$ cat config.mk
export PLATFORM = asap7
export DESIGN_NAME = fetch_unit
export DESIGN_NICKNAME = d
export VERILOG_FILES = /design/src/rtl/fetch_unit.sv
export SDC_FILE = /design/constraint.sdc
export NUM_CORES = 1
export LEC_CHECK = 0
export BUFFER_PORTS_ARGS = -buffer_cell BUFx4_ASAP7_75t_R
export CAP_MARGIN = 20
export CORE_MARGIN = 2
export CORE_UTILIZATION = 30
export CORNER = BC
export CTS_CLUSTER_SIZE = 40
export DETAILED_ROUTE_END_ITERATION = 6
export HOLD_SLACK_MARGIN = 6.0
export PLACE_DENSITY = 0.5
export SLEW_MARGIN = 40
export SYNTH_ARGS = -nofsm -noshare
export SYNTH_HDL_FRONTEND = slang
export SYNTH_SLANG_ARGS = --single-unit
$ cat constraint.sdc
# times in ps, capacitances in fF
create_clock -name clk -period 280 [get_ports clk]
set_clock_uncertainty 15 [all_clocks]
set_input_delay 42 -clock clk [delete_from_list [all_inputs] [get_ports clk]]
set_output_delay 42 -clock clk [all_outputs]
set_load 3 [all_outputs]
$ cat src/rtl/fetch_unit.sv
// Instruction fetch stage: drives the ROM address, registers fetched words for decode and
// resolves JMP/CLL/RET locally. Define FETCH_PERF_EN to build the fetch/stall counters.
module fetch_unit #(
    parameter int                    WORD_WIDTH  = 24,
    parameter int                    ADDR_BITS   = 8,
    parameter int                    OPCODE_BITS = 8,
    parameter int                    STACK_DEPTH = 4,
    parameter logic [ADDR_BITS-1:0]  RESET_PC    = {ADDR_BITS{1'b0}}
) (
    input  logic                  clk,
    input  logic                  rst_n,
    output logic [ADDR_BITS-1:0]  rom_addr,
    input  logic [WORD_WIDTH-1:0] rom_data,
    output logic [WORD_WIDTH-1:0] instr,
    output logic                  instr_valid,
    input  logic                  instr_ready,
    input  logic                  redirect_valid,
    input  logic [ADDR_BITS-1:0]  redirect_addr,
    output logic                  halted,
    output logic                  stack_err,
    output logic [15:0]           perf_fetched,
    output logic [15:0]           perf_stalls
);

    localparam int OPERAND_BITS = WORD_WIDTH - OPCODE_BITS;
    localparam int SP_BITS      = $clog2(STACK_DEPTH + 1);
    localparam int IDX_BITS     = (STACK_DEPTH > 1) ? $clog2(STACK_DEPTH) : 1;

    // Opcode encodings shared with the instruction set definition.
    localparam logic [OPCODE_BITS-1:0] OP_JMP = OPCODE_BITS'(8'h10);
    localparam logic [OPCODE_BITS-1:0] OP_CLL = OPCODE_BITS'(8'h12);
    localparam logic [OPCODE_BITS-1:0] OP_RET = OPCODE_BITS'(8'h13);
    localparam logic [OPCODE_BITS-1:0] OP_RST = OPCODE_BITS'(8'hFF);

    localparam logic [SP_BITS-1:0]   SP_EMPTY = {SP_BITS{1'b0}};
    localparam logic [SP_BITS-1:0]   SP_ONE   = SP_BITS'(1);
    localparam logic [SP_BITS-1:0]   SP_FULL  = SP_BITS'(STACK_DEPTH);
    localparam logic [ADDR_BITS-1:0] PC_ONE   = ADDR_BITS'(1);

    typedef enum logic [0:0] {
        FETCH = 1'b0,
        HALT  = 1'b1
    } state_t;

    state_t                  state_r;
    logic [ADDR_BITS-1:0]    pc_r;
    logic [WORD_WIDTH-1:0]   instr_r;
    logic                    instr_valid_r;
    logic                    halted_r;
    logic                    stack_err_r;
    logic [SP_BITS-1:0]      sp_r;
    logic [ADDR_BITS-1:0]    stack_r [STACK_DEPTH];

    logic                    load_s;
    logic [OPCODE_BITS-1:0]  opcode_s;
    logic [ADDR_BITS-1:0]    target_s;
    logic [ADDR_BITS-1:0]    pc_inc_s;
    logic [ADDR_BITS-1:0]    pc_next_s;
    logic [IDX_BITS-1:0]     push_idx_s;
    logic [IDX_BITS-1:0]     top_idx_s;
    logic                    push_s;
    logic                    pop_s;
    logic                    overflow_s;
    logic                    underflow_s;
    logic                    halt_s;
    logic                    unused_operand_s;

    assign rom_addr    = pc_r;
    assign instr       = instr_r;
    assign instr_valid = instr_valid_r;
    assign halted      = halted_r;
    assign stack_err   = stack_err_r;

    // Operand bits above the PC width never reach the fetch logic.
    assign unused_operand_s = ^rom_data[OPERAND_BITS-1:ADDR_BITS];

    // Load condition and next-PC selection from the word currently on the ROM bus.
    always_comb begin
        load_s      = (state_r == FETCH) && (!instr_valid_r || instr_ready) && !redirect_valid;
        opcode_s    = rom_data[WORD_WIDTH-1 -: OPCODE_BITS];
        target_s    = rom_data[ADDR_BITS-1:0];
        pc_inc_s    = pc_r + PC_ONE;
        push_idx_s  = IDX_BITS'(sp_r);
        top_idx_s   = IDX_BITS'(sp_r - SP_ONE);
        pc_next_s   = pc_inc_s;
        push_s      = 1'b0;
        pop_s       = 1'b0;
        overflow_s  = 1'b0;
        underflow_s = 1'b0;
        halt_s      = 1'b0;
        case (opcode_s)
            OP_JMP: begin
                pc_next_s = target_s;
            end
            OP_CLL: begin
                pc_next_s = target_s;
                if (sp_r == SP_FULL) begin
                    overflow_s = 1'b1;
                end else begin
                    push_s = 1'b1;
                end
            end
            OP_RET: begin
                if (sp_r == SP_EMPTY) begin
                    underflow_s = 1'b1;
                    pc_next_s   = pc_inc_s;
                end else begin
                    pop_s     = 1'b1;
                    pc_next_s = stack_r[top_idx_s];
                end
            end
            OP_RST: begin
                pc_next_s = pc_r;
                halt_s    = 1'b1;
            end
            default: begin
                pc_next_s = pc_inc_s;
            end
        endcase
    end

    // Fetch FSM, PC, instruction register and stack pointer; a redirect overrides everything.
    always_ff @(posedge clk or negedge rst_n) begin
        if (!rst_n) begin
            state_r       <= FETCH;
            pc_r          <= RESET_PC;
            instr_r       <= {WORD_WIDTH{1'b0}};
            instr_valid_r <= 1'b0;
            halted_r      <= 1'b0;
            stack_err_r   <= 1'b0;
            sp_r          <= SP_EMPTY;
        end else if (redirect_valid) begin
            state_r       <= FETCH;
            pc_r          <= redirect_addr;
            instr_valid_r <= 1'b0;
            halted_r      <= 1'b0;
        end else if (load_s) begin
            instr_r       <= rom_data;
            instr_valid_r <= 1'b1;
            pc_r          <= pc_next_s;
            if (push_s) begin
                sp_r <= sp_r + SP_ONE;
            end else if (pop_s) begin
                sp_r <= sp_r - SP_ONE;
            end else begin
                sp_r <= sp_r;
            end
            if (overflow_s || underflow_s) begin
                stack_err_r <= 1'b1;
            end else begin
                stack_err_r <= stack_err_r;
            end
            if (halt_s) begin
                state_r  <= HALT;
                halted_r <= 1'b1;
            end else begin
                state_r  <= state_r;
                halted_r <= halted_r;
            end
        end else if (instr_valid_r && instr_ready) begin
            instr_valid_r <= 1'b0;
        end else begin
            instr_valid_r <= instr_valid_r;
        end
    end

    // Return address storage; written only on a non-overflowing CLL load.
    always_ff @(posedge clk or negedge rst_n) begin
        if (!rst_n) begin
            for (int i = 0; i < STACK_DEPTH; i++) begin
                stack_r[i] <= {ADDR_BITS{1'b0}};
            end
        end else if (load_s && push_s) begin
            stack_r[push_idx_s] <= pc_inc_s;
        end else begin
            stack_r <= stack_r;
        end
    end

`ifdef FETCH_PERF_EN
    logic [15:0] perf_fetched_r;
    logic [15:0] perf_stalls_r;

    assign perf_fetched = perf_fetched_r;
    assign perf_stalls  = perf_stalls_r;

    // Saturating counters of loads and decode backpressure cycles.
    always_ff @(posedge clk or negedge rst_n) begin
        if (!rst_n) begin
            perf_fetched_r <= 16'h0000;
            perf_stalls_r  <= 16'h0000;
        end else begin
            if (load_s && (perf_fetched_r != 16'hFFFF)) begin
                perf_fetched_r <= perf_fetched_r + 16'h0001;
            end else begin
                perf_fetched_r <= perf_fetched_r;
            end
            if (instr_valid_r && !instr_ready && (perf_stalls_r != 16'hFFFF)) begin
                perf_stalls_r <= perf_stalls_r + 16'h0001;
            end else begin
                perf_stalls_r <= perf_stalls_r;
            end
        end
    end
`else
    assign perf_fetched = 16'h0000;
    assign perf_stalls  = 16'h0000;
`endif

endmodule

==> results.toml, run 1 <==
[finish]
antenna_cells_inserted = 0
area_growth_syn_to_layout_pct = 23.28
finalNetCount = 631
nFillCells = 969
mostFrequentLayoutCell = "BUFx4_ASAP7_75t_R"
fraction_of_final_layout_cells_with_drive_strength_greater_than_1 = 0.3750
layout.cells.non_filler = 702
postLayoutCellArea_um2 = 73.59
final_cell_mix = "BUFx4_ASAP7_75t_R, DFFASRHQNx1_ASAP7_75t_R, TIEHIx1_ASAP7_75t_R"

[route]
avgViaCountPerCell = 6.141
routedWlPerCell_um = 2.084
drt-initial-drc-count = 40
vias = 4311
ant_nets = 0
first_pass_iters = 2
post-route-drc-count = 0
detail_route.wirelength_um = 1463

[placement]
numPlacedInstances = 661
finalWeightedCongestion = 0.5316
io_buffer_count = 70
place.detailed.hpwl_um = 1098
dpl-instance-area_um2 = 70.23
dpl_worst_slack_ps = 34.67

[synth]
synth_async_sr_flop_share = 1.000
post_synthesis_register_bit_count = 70
main_combinational_cell_family_by_area_after_synthesis = "compound AO/OA/AOI/OAI gates"
synth-seq-area-share = 0.4446
mappedNetlistArea_um2 = 59.69
yosys_warnings = 1
postSynthCellCount = 435
synth_xor_xnor_area_share = 0.01881
synth_simple_gate_area_frac = 0.1856
synth_ff_type = "DFFASRHQNx1_ASAP7_75t_R"
synthDistinctLibCells = 38
adder_cell_share_of_the_synthesized_area = 0
postSynthAreaPerCell_um2 = 0.1372
synth_compound_area_frac = 0.2313

[setup_path]
critical_path.startpoint_type = "flop"
critPathLaunch = "sp_r[1]$_DFFE_PN0P_"
worst_path_most_repeated_cell = "NAND2x1_ASAP7_75t_R"
worst_path_dominant_cell_family = "buffers and inverters"
timing.setup.critical_path_class = "reg2reg"
worst_path_max_delay_cell = "DFFASRHQNx1_ASAP7_75t_R"
data_arrival_time_of_the_critical_path_ps = 264
path_cells = "INVx1 -> NAND2x1 -> OR3x1 -> BUFx3 -> NAND2x1 -> OA21x2"
reg2reg_from = "sp_r[1]$_DFFE_PN0P_"
crit_buf_inv = 2
setup.worst_path.end_class = "flop"
required_ps = 301
largest_stage_delay_worst_path_ps = 68
timing.critical_path.fanout_max = 16

[global_routing]
grt-ovfl-total = 0
first_pass_grt_wire_length_um = 2220
grt_start_max_net_pins = 71
grt_usage = 0.05371
first_global_vias = 3888

[cts]
clkSlewWorstSetupHoldPaths_ps = 19
numCtsBuffers = 9
h-tree-depth = 3
clk-insertion-delay-late_ps = 47
clock_tree.root_cell = "BUFx4_ASAP7_75t_R"
tritoncts = "done"
cts_setup_buffers = 0
cts.sink_count = 70
cts_max_path_buffers = 2

[sta]
post-route-period-util = 0.8668
timing.final.max_slew_violations = 0
finalSetupViolations = 0
relSlewSlack = 0.5266
setup_repair_after_global_routing_missed_its_margin = "false"
timing.fmax_ghz = 4.120
setup_slack_ps = 37.29
finalWorstPathRequiredPeriod_ps = 242.7
setup_tns_ps = 0
finalHoldViolCount = 0
tightestPinTransition_ps = 151.5

[power_and_ir_drop]
p_leak_nw = 39.65
worst_ir_drop_vdd_mv = 2.841
power.density_nw_per_um2 = 11640

[hold_path]
hold_start = "rom_data[6]"
worstHoldPathType = "in2reg"

[die]
dieArea_um2 = 327.8
die-width_um = 18.11
core-area_um2 = 193.3
i_o_pin_count = 103
initial_core_util = 0.3088
num_rows = 51
chipHeight_um = 18.11

[run_status]
outcome = "finished clean"

[run]
cap_violations = 0
==> routing by layer <==
layer,routed length [um],GRT usage,vias to the layer above
M1,-,-,1634
M2,623,0.1260,2407
M3,653,0.09831,202
M4,99,0.01731,68
M5,86,0.02226,0
M6,0,0,0
M7,0,0,-
==> per-stage QoR <==
| step | power (mW) | util | hold WS, ps |
|---|---|---|---|
| finish | 0.8567 | 0.3806 | 8.257 |
| global route | 0.8899 | 0.3806 | 6.006 |
| CTS | 0.8619 | 0.3768 | 6.178 |
| detailed placement | 0.6104 | 0.3633 | 22.32 |
| global placement | 0.6099 | 0.3633 | 22.44 |
| floorplan | 0.5326 | - | 10.10 |
==> cell families after synthesis <==
kind of cell	Yosys count
AO/OA/AOI/OAI	127
XOR/XNOR	7
buffers and inverters	109
flip-flops	70
other	2
AND/OR/NAND/NOR	120
==> path summary, 6_finish.rpt <==
kind	slack, ps	end	cells after the start
setup / recovery	37	stack_r[13]$_DFFE_PN0P_	6
min in group asynchronous	15	instr[15]$_DFFE_PN0P_	3
hold reg to reg	22	stack_err$_DFFE_PN0P_	1
max in group asynchronous	190	stack_r[24]$_DFFE_PN0P_	3
hold / removal	8	instr[6]$_DFFE_PN0P_	3
setup reg to reg	37	stack_r[13]$_DFFE_PN0P_	6
==> area by class of cell <==
cell class                      instances  area [um^2]  share of cell area
Sequential cell                        70        26.54              0.3606
Clock inverter                          6       0.5395            0.007331
Timing Repair Buffer                  103        9.667              0.1314
Multi-Input combinational cell        254        26.01              0.3535
Clock buffer                           10       0.9914             0.01347
Tie cell                              102        4.461             0.06063
Inverter                               55        2.406             0.03269
Tap cell                              102        2.974             0.04042
==> where the power goes <==
part / switching [mW] / internal (mW)
Sequential: 0.0136 / 0.341
Clock: 0.152 / 0.0958
Combinational: 0.135 / 0.119
==> cell usage after synthesis (2+ instances only) <==
library cell / count / share of area
AND2x2_ASAP7_75t_R: 28 / 0.041
AND3x1_ASAP7_75t_R: 3 / 0.0044
AND4x1_ASAP7_75t_R: 3 / 0.0051
AND5x1_ASAP7_75t_R: 2 / 0.0039
AO21x1_ASAP7_75t_R: 41 / 0.060
AO221x1_ASAP7_75t_R: 6 / 0.015
AO22x1_ASAP7_75t_R: 4 / 0.0088
AOI211x1_ASAP7_75t_R: 3 / 0.0088
AOI21x1_ASAP7_75t_R: 5 / 0.0098
BUFx12f_ASAP7_75t_R: 2 / 0.0088
BUFx2_ASAP7_75t_R: 45 / 0.055
BUFx3_ASAP7_75t_R: 2 / 0.0029
BUFx4f_ASAP7_75t_R: 2 / 0.0039
BUFx6f_ASAP7_75t_R: 3 / 0.0073
DFFASRHQNx1_ASAP7_75t_R: 70 / 0.44
INVx1_ASAP7_75t_R: 55 / 0.040
NAND2x1_ASAP7_75t_R: 48 / 0.070
NAND3x1_ASAP7_75t_R: 2 / 0.0054
NOR2x1_ASAP7_75t_R: 7 / 0.010
OA211x2_ASAP7_75t_R: 17 / 0.033
OA21x2_ASAP7_75t_R: 38 / 0.065
OAI21x1_ASAP7_75t_R: 7 / 0.014
OAI22x1_ASAP7_75t_R: 3 / 0.0073
OR2x2_ASAP7_75t_R: 8 / 0.012
OR3x1_ASAP7_75t_R: 6 / 0.0088
OR3x4_ASAP7_75t_R: 2 / 0.0044
OR4x1_ASAP7_75t_R: 4 / 0.0068
OR5x1_ASAP7_75t_R: 4 / 0.0078
XNOR2x2_ASAP7_75t_R: 6 / 0.016
==> worst reg2reg max path, delay by kind of cell (launching register included) <==
family,cells,stage delay [ps]
buffers and inverters,2,71
AO/OA/AOI/OAI,1,17
AND/OR/NAND/NOR,3,61
flip-flops,1,68
==> flip-flops by register name (all words and copies together) (netlist names) <==
| signal | count |
|---|---|
| sp_r | 3 |
| stack_err | 1 |
| instr | 24 |
| stack_r | 32 |
| instr_valid | 1 |
| rom_addr | 8 |
| halted | 1 |
==> repair_timing <==
| action | in CTS | in global routing |
|---|---|---|
| hold buffers | 15 | 10 |
| gates resized for setup | 0 | 0 |
| endpoints found under the hold margin | 29 | 11 |
Power figures use the tool's default switching activity.
==> inputs of run 2 (changes only) <==
--- a/config.mk
+++ b/config.mk
@@ -10,3 +10,3 @@
 export CORE_MARGIN = 2
-export CORE_UTILIZATION = 30
+export CORE_UTILIZATION = 45
 export CORNER = BC
@@ -15,3 +15,3 @@
 export HOLD_SLACK_MARGIN = 6.0
-export PLACE_DENSITY = 0.5
+export PLACE_DENSITY = 0.68
 export SLEW_MARGIN = 40
--- a/constraint.sdc
+++ b/constraint.sdc
@@ -5,2 +5,2 @@
 set_output_delay 42 -clock clk [all_outputs]
-set_load 3 [all_outputs]
+set_load 10 [all_outputs]
==> results.toml, run 2 (synthesized netlist as in run 1, its figures left out) <==
[power_and_ir_drop]
total_switching_power_mw = 0.3815
power.density_nw_per_um2 = 12990
p_leak_nw = 39.70
worst_ir_drop_vdd_mv = 4.437
seq_power_share = 0.376
power.share.combinational = 0.352
switching_share = 0.4021
p_clk_frac = 0.272
power_report.internal_total_mw = 0.5674

[placement]
io_buffer_count = 70
dpl_worst_slack_ps = 35.75
finalWeightedCongestion = 0.5438
place.detailed.hpwl_um = 1010

[die]
core-area_um2 = 129.8
dieArea_um2 = 240.8
i_o_pin_count = 103
chipHeight_um = 15.52
num_rows = 42
initial_core_util = 0.4598
die-width_um = 15.52

[finish]
fraction_of_final_layout_cells_with_drive_strength_greater_than_1 = 0.3740
multi_input_comb_area_um2 = 26.01
antenna_cells_inserted = 0
area_growth_syn_to_layout_pct = 22.42
final_cell_mix = "BUFx4_ASAP7_75t_R, DFFASRHQNx1_ASAP7_75t_R, TIEHIx1_ASAP7_75t_R"
finalNetCount = 630
largest_register = "stack_r"
mostFrequentLayoutCell = "BUFx4_ASAP7_75t_R"
nFillCells = 679
final-seq-area_um2 = 26.54
largest_reg_flops = 32

[sta]
setup_repair_after_global_routing_missed_its_margin = "false"
finalWorstPathRequiredPeriod_ps = 230.5
timing.fmax_ghz = 4.338
setup_slack_ps = 49.47
tightestPinTransition_ps = 145.3
finalSetupViolations = 0
relSlewSlack = 0.5459
finalHoldViolCount = 0
post-route-period-util = 0.8233
timing.final.max_slew_violations = 0
setup_tns_ps = 0

[setup_path]
timing.critical_path.fanout_max = 16
required_ps = 300
timing.setup.critical_path_class = "reg2reg"
ff2ff_setup_slack_ps = 49
critical_path.startpoint_type = "flop"
setup.worst_path.end_class = "flop"
data_arrival_time_of_the_critical_path_ps = 251

[run]
cap_violations = 0

[cts]
h-tree-depth = 3
cts_setup_buffers = 0
cts_max_path_buffers = 2
clkSlewWorstSetupHoldPaths_ps = 18
cts_repair_resize_count = 0
clk-insertion-delay-late_ps = 48
tritoncts = "done"
numCtsBuffers = 9
clock_tree.root_cell = "BUFx4_ASAP7_75t_R"
cts.sink_count = 70

[route]
post-route-drc-count = 0
ant_nets = 0
detailroute.wirelength.m3_um = 634
vias = 4419
wl_m2_um = 550
routedWlPerCell_um = 2.004
detail_route.wirelength_um = 1369
m4_wirelength_um = 114
first_pass_iters = 3
drt-initial-drc-count = 125
avgViaCountPerCell = 6.470

[run_status]
outcome = "finished clean"

[global_routing]
first_global_vias = 3883
grt_start_max_net_pins = 71
grt-ovfl-total = 0
grt_usage = 0.06738
first_pass_grt_wire_length_um = 2089

[hold_path]
worstHoldPathType = "in2async"
==> run 2: cell count changes in the layout (fill, tap and decap cells not counted) <==
cell	delta
BUFx8_ASAP7_75t_R	+1
INVx5_ASAP7_75t_R	-1
BUFx2_ASAP7_75t_R	-2
INVx4_ASAP7_75t_R	+1
==> run 2: path summary, 6_finish.rpt <==
check,depth (start not counted),from,to
worst min-delay path,2,rst_n,instr[13]$_DFFE_PN0P_
worst max register to register,6,sp_r[1]$_DFFE_PN0P_,stack_r[13]$_DFFE_PN0P_
min in group clk,4,redirect_addr[2],rom_addr[2]$_DFFE_PN0P_
worst min register to register,1,stack_err$_DFFE_PN0P_,stack_err$_DFFE_PN0P_
worst max-delay path,6,sp_r[1]$_DFFE_PN0P_,stack_r[13]$_DFFE_PN0P_
max in group asynchronous,2,rst_n,rom_addr[5]$_DFFE_PN0P_
==> run 2: layer usage <==
| metal | vias up | GRT usage | share of wire |
|---|---|---|---|
| M7 | - | 0 | 0 |
| M2 | 2435 | 0.1578 | 0.40 |
| M4 | 77 | 0.01911 | 0.083 |
| M6 | 0 | 0 | 0 |
| M5 | 0 | 0.02828 | 0.051 |
| M1 | 1632 | - | - |
| M3 | 275 | 0.1252 | 0.46 |
==> run 2: through the flow <==
stage          instances  utilization  hold WS, ps  cell area [um^2]  power, mW
2_1_floorplan        535            -        10.10             64.06     0.6152
3_3_place_gp         643       0.5370        22.24             69.71     0.6912
3_5_place_dp         643       0.5370        22.88             69.71     0.6923
4_1_cts              668       0.5545        6.139             71.98     0.9491
5_1_grt              683       0.5629        6.090             73.08     0.9798
6_report             683       0.5629        6.536             73.08     0.9489
==> run 2: timing repair <==
action | CTS | global route
hold buffers | 9 | 15
hold endpoints to repair | 22 | 15
setup endpoints to repair | 0 | 0
==> run 2: area by class of cell <==
type,instances,share of cell area
clock buffers,10,0.01496
well taps,84,0.03352
tie cells,102,0.06105
clock inverters,6,0.007183
repair buffers,102,0.1313
flip-flops and latches,70,0.3631
multi-input cells,254,0.3559
inverters,55,0.03292
==> run 2: power groups by stage <==
| stage | combinational [mW] | clock, mW | sequential (mW) |
|---|---|---|---|
| 2_1_floorplan | 0.254 | 0 | 0.361 |
| 3_3_place_gp | 0.326 | 0 | 0.365 |
| 3_5_place_dp | 0.327 | 0 | 0.366 |
| 4_1_cts | 0.330 | 0.262 | 0.357 |
| 5_1_grt | 0.347 | 0.276 | 0.358 |
| 6_report | 0.334 | 0.258 | 0.357 |
==> run 2: worst max-delay path, cell delays in order, from the launching register on <==
cell                     delay [ps]
DFFASRHQNx1_ASAP7_75t_R          59
INVx1_ASAP7_75t_R                42
NAND2x1_ASAP7_75t_R              16
OR3x1_ASAP7_75t_R                23
BUFx3_ASAP7_75t_R                22
NAND2x1_ASAP7_75t_R              14
OA21x2_ASAP7_75t_R               17
==> inputs of run 3 (changes only) <==
Clock period 280 ps to 230 ps, I/O delays scaled along.
==> results.toml, run 3 (synthesized netlist as in run 1, its figures left out) <==
[setup_path]
setup.worst_path.end_class = "flop"
largest_stage_delay_worst_path_ps = 66
worst_path_most_repeated_cell = "NAND2x1_ASAP7_75t_R"
timing.setup.critical_path_class = "reg2reg"
timing.critical_path.fanout_max = 16
path_cells = "INVx1 -> NAND2x1 -> OR3x1 -> BUFx6f -> NAND2x1 -> OA21x2"
required_ps = 248
data_arrival_time_of_the_critical_path_ps = 239
crit_buf_inv = 2
worst_path_max_delay_cell = "DFFASRHQNx1_ASAP7_75t_R"
worst_path_dominant_cell_family = "flip-flops"
critical_path.startpoint_type = "flop"

[sta]
setup_slack_ps = 9.288
finalSetupViolations = 0
tightestPinTransition_ps = 154.7
relSlewSlack = 0.5165
timing.fmax_ghz = 4.531
post-route-period-util = 0.9596
finalHoldViolCount = 0
setup_tns_ps = 0
finalWorstPathRequiredPeriod_ps = 220.7
timing.final.max_slew_violations = 0
setup_repair_after_global_routing_missed_its_margin = "false"

[cts]
clk-insertion-delay-late_ps = 47
clkSlewWorstSetupHoldPaths_ps = 15
cts_setup_buffers = 0
cts_max_path_buffers = 2
tritoncts = "done"
cts.sink_count = 70
numCtsBuffers = 9
post_cts_hold_buffers = 32
clock_tree.root_cell = "BUFx4_ASAP7_75t_R"
cts_repair_resize_count = 0
h-tree-depth = 3

[global_routing]
grt_start_max_net_pins = 71
grt-ovfl-total = 0
grt_usage = 0.06788
first_pass_grt_wire_length_um = 2122
first_global_vias = 4109

[hold_path]
worstHoldPathType = "in2reg"

[die]
num_rows = 42
die-width_um = 15.52
chipHeight_um = 15.52
core-area_um2 = 129.8
i_o_pin_count = 103
initial_core_util = 0.4598
dieArea_um2 = 240.8

[finish]
largest_register = "stack_r"
area_growth_syn_to_layout_pct = 25.52
largest_reg_flops = 32
antenna_cells_inserted = 0
mostFrequentLayoutCell = "BUFx4_ASAP7_75t_R"
fraction_of_final_layout_cells_with_drive_strength_greater_than_1 = 0.3922
nFillCells = 703
final_cell_mix = "BUFx4_ASAP7_75t_R, DFFASRHQNx1_ASAP7_75t_R, TIEHIx1_ASAP7_75t_R"
finalNetCount = 651

[route]
avgViaCountPerCell = 6.398
top_layer_used = "M5"
drt-initial-drc-count = 121
vias = 4485
ant_nets = 0
post-route-drc-count = 0
detail_route.wirelength_um = 1358
first_pass_iters = 2
m4_wirelength_um = 122
routedWlPerCell_um = 1.937
wl_m2_um = 537
detailroute.wirelength.m3_um = 638

[placement]
finalWeightedCongestion = 0.5573
dpl_worst_slack_ps = -0.8216
place.detailed.hpwl_um = 1043
io_buffer_count = 70

[run_status]
outcome = "finished clean"

[power_and_ir_drop]
power.density_nw_per_um2 = 15370
worst_ir_drop_vdd_mv = 4.975
p_leak_nw = 41.92

[run]
cap_violations = 0
-- run 3: final timing paths --
path                       slack [ps]  depth (start not counted)                   from                 endpoint
max in group asynchronous         137                          4                  rst_n    instr[13]$_DFFE_PN0P_
setup reg to reg                    9                          6    sp_r[1]$_DFFE_PN0P_  stack_r[13]$_DFFE_PN0P_
min in group asynchronous          17                          3                  rst_n    instr[18]$_DFFE_PN0P_
setup / recovery                    9                          6    sp_r[1]$_DFFE_PN0P_  stack_r[13]$_DFFE_PN0P_
hold / removal                     10                          3           rom_data[16]    instr[16]$_DFFE_PN0P_
hold reg to reg                    23                          1  stack_err$_DFFE_PN0P_    stack_err$_DFFE_PN0P_
-- run 3: metal layers --
layer  up-vias  track usage
M3         280       0.1314
M2        2462       0.1553
M1        1671            -
M5           0      0.02510
M6           0            0
M7           -            0
M4          72      0.01976
-- run 3: tightest hold or removal path, cell delays in order --
cell and delay (ps):
BUFx4_ASAP7_75t_R 20, AND2x2_ASAP7_75t_R 16, AO21x1_ASAP7_75t_R 13
-- run 3: layout make-up --
type | instances | area (um^2) | area share
flip-flops and latches | 70 | 26.54 | 0.3542
multi-input cells | 254 | 26.01 | 0.3471
repair buffers | 123 | 11.59 | 0.1547
tie cells | 102 | 4.461 | 0.05954
well taps | 84 | 2.449 | 0.03269
inverters | 55 | 2.406 | 0.03211
clock buffers | 12 | 1.400 | 0.01868
clock inverters | 1 | 0.07290 | 0.0009730
-- run 3: through the flow --
| stage | utilization | power [mW] | hold WS, ps | area (um^2) | instances |
|---|---|---|---|---|---|
| final | 0.5772 | 1.152 | 9.972 | 74.93 | 701 |
| after global routing | 0.5772 | 1.186 | 8.387 | 74.93 | 701 |
| after CTS | 0.5766 | 1.156 | 6.674 | 74.85 | 700 |
| after detailed placement | 0.5473 | 0.8480 | 22.40 | 71.05 | 655 |
| after global placement | 0.5473 | 0.8471 | 22.33 | 71.05 | 655 |
| after floorplan | - | 0.7490 | 2.597 | 64.06 | 535 |
-- run 3: power breakdown --
part	internal, mW	leakage (nW)	total [mW]	switching, mW
registers	0.416	8.58	0.433	0.0170
clock network	0.150	1.16	0.301	0.152
logic	0.154	32.2	0.417	0.264
total	0.719	41.9	1.15	0.432
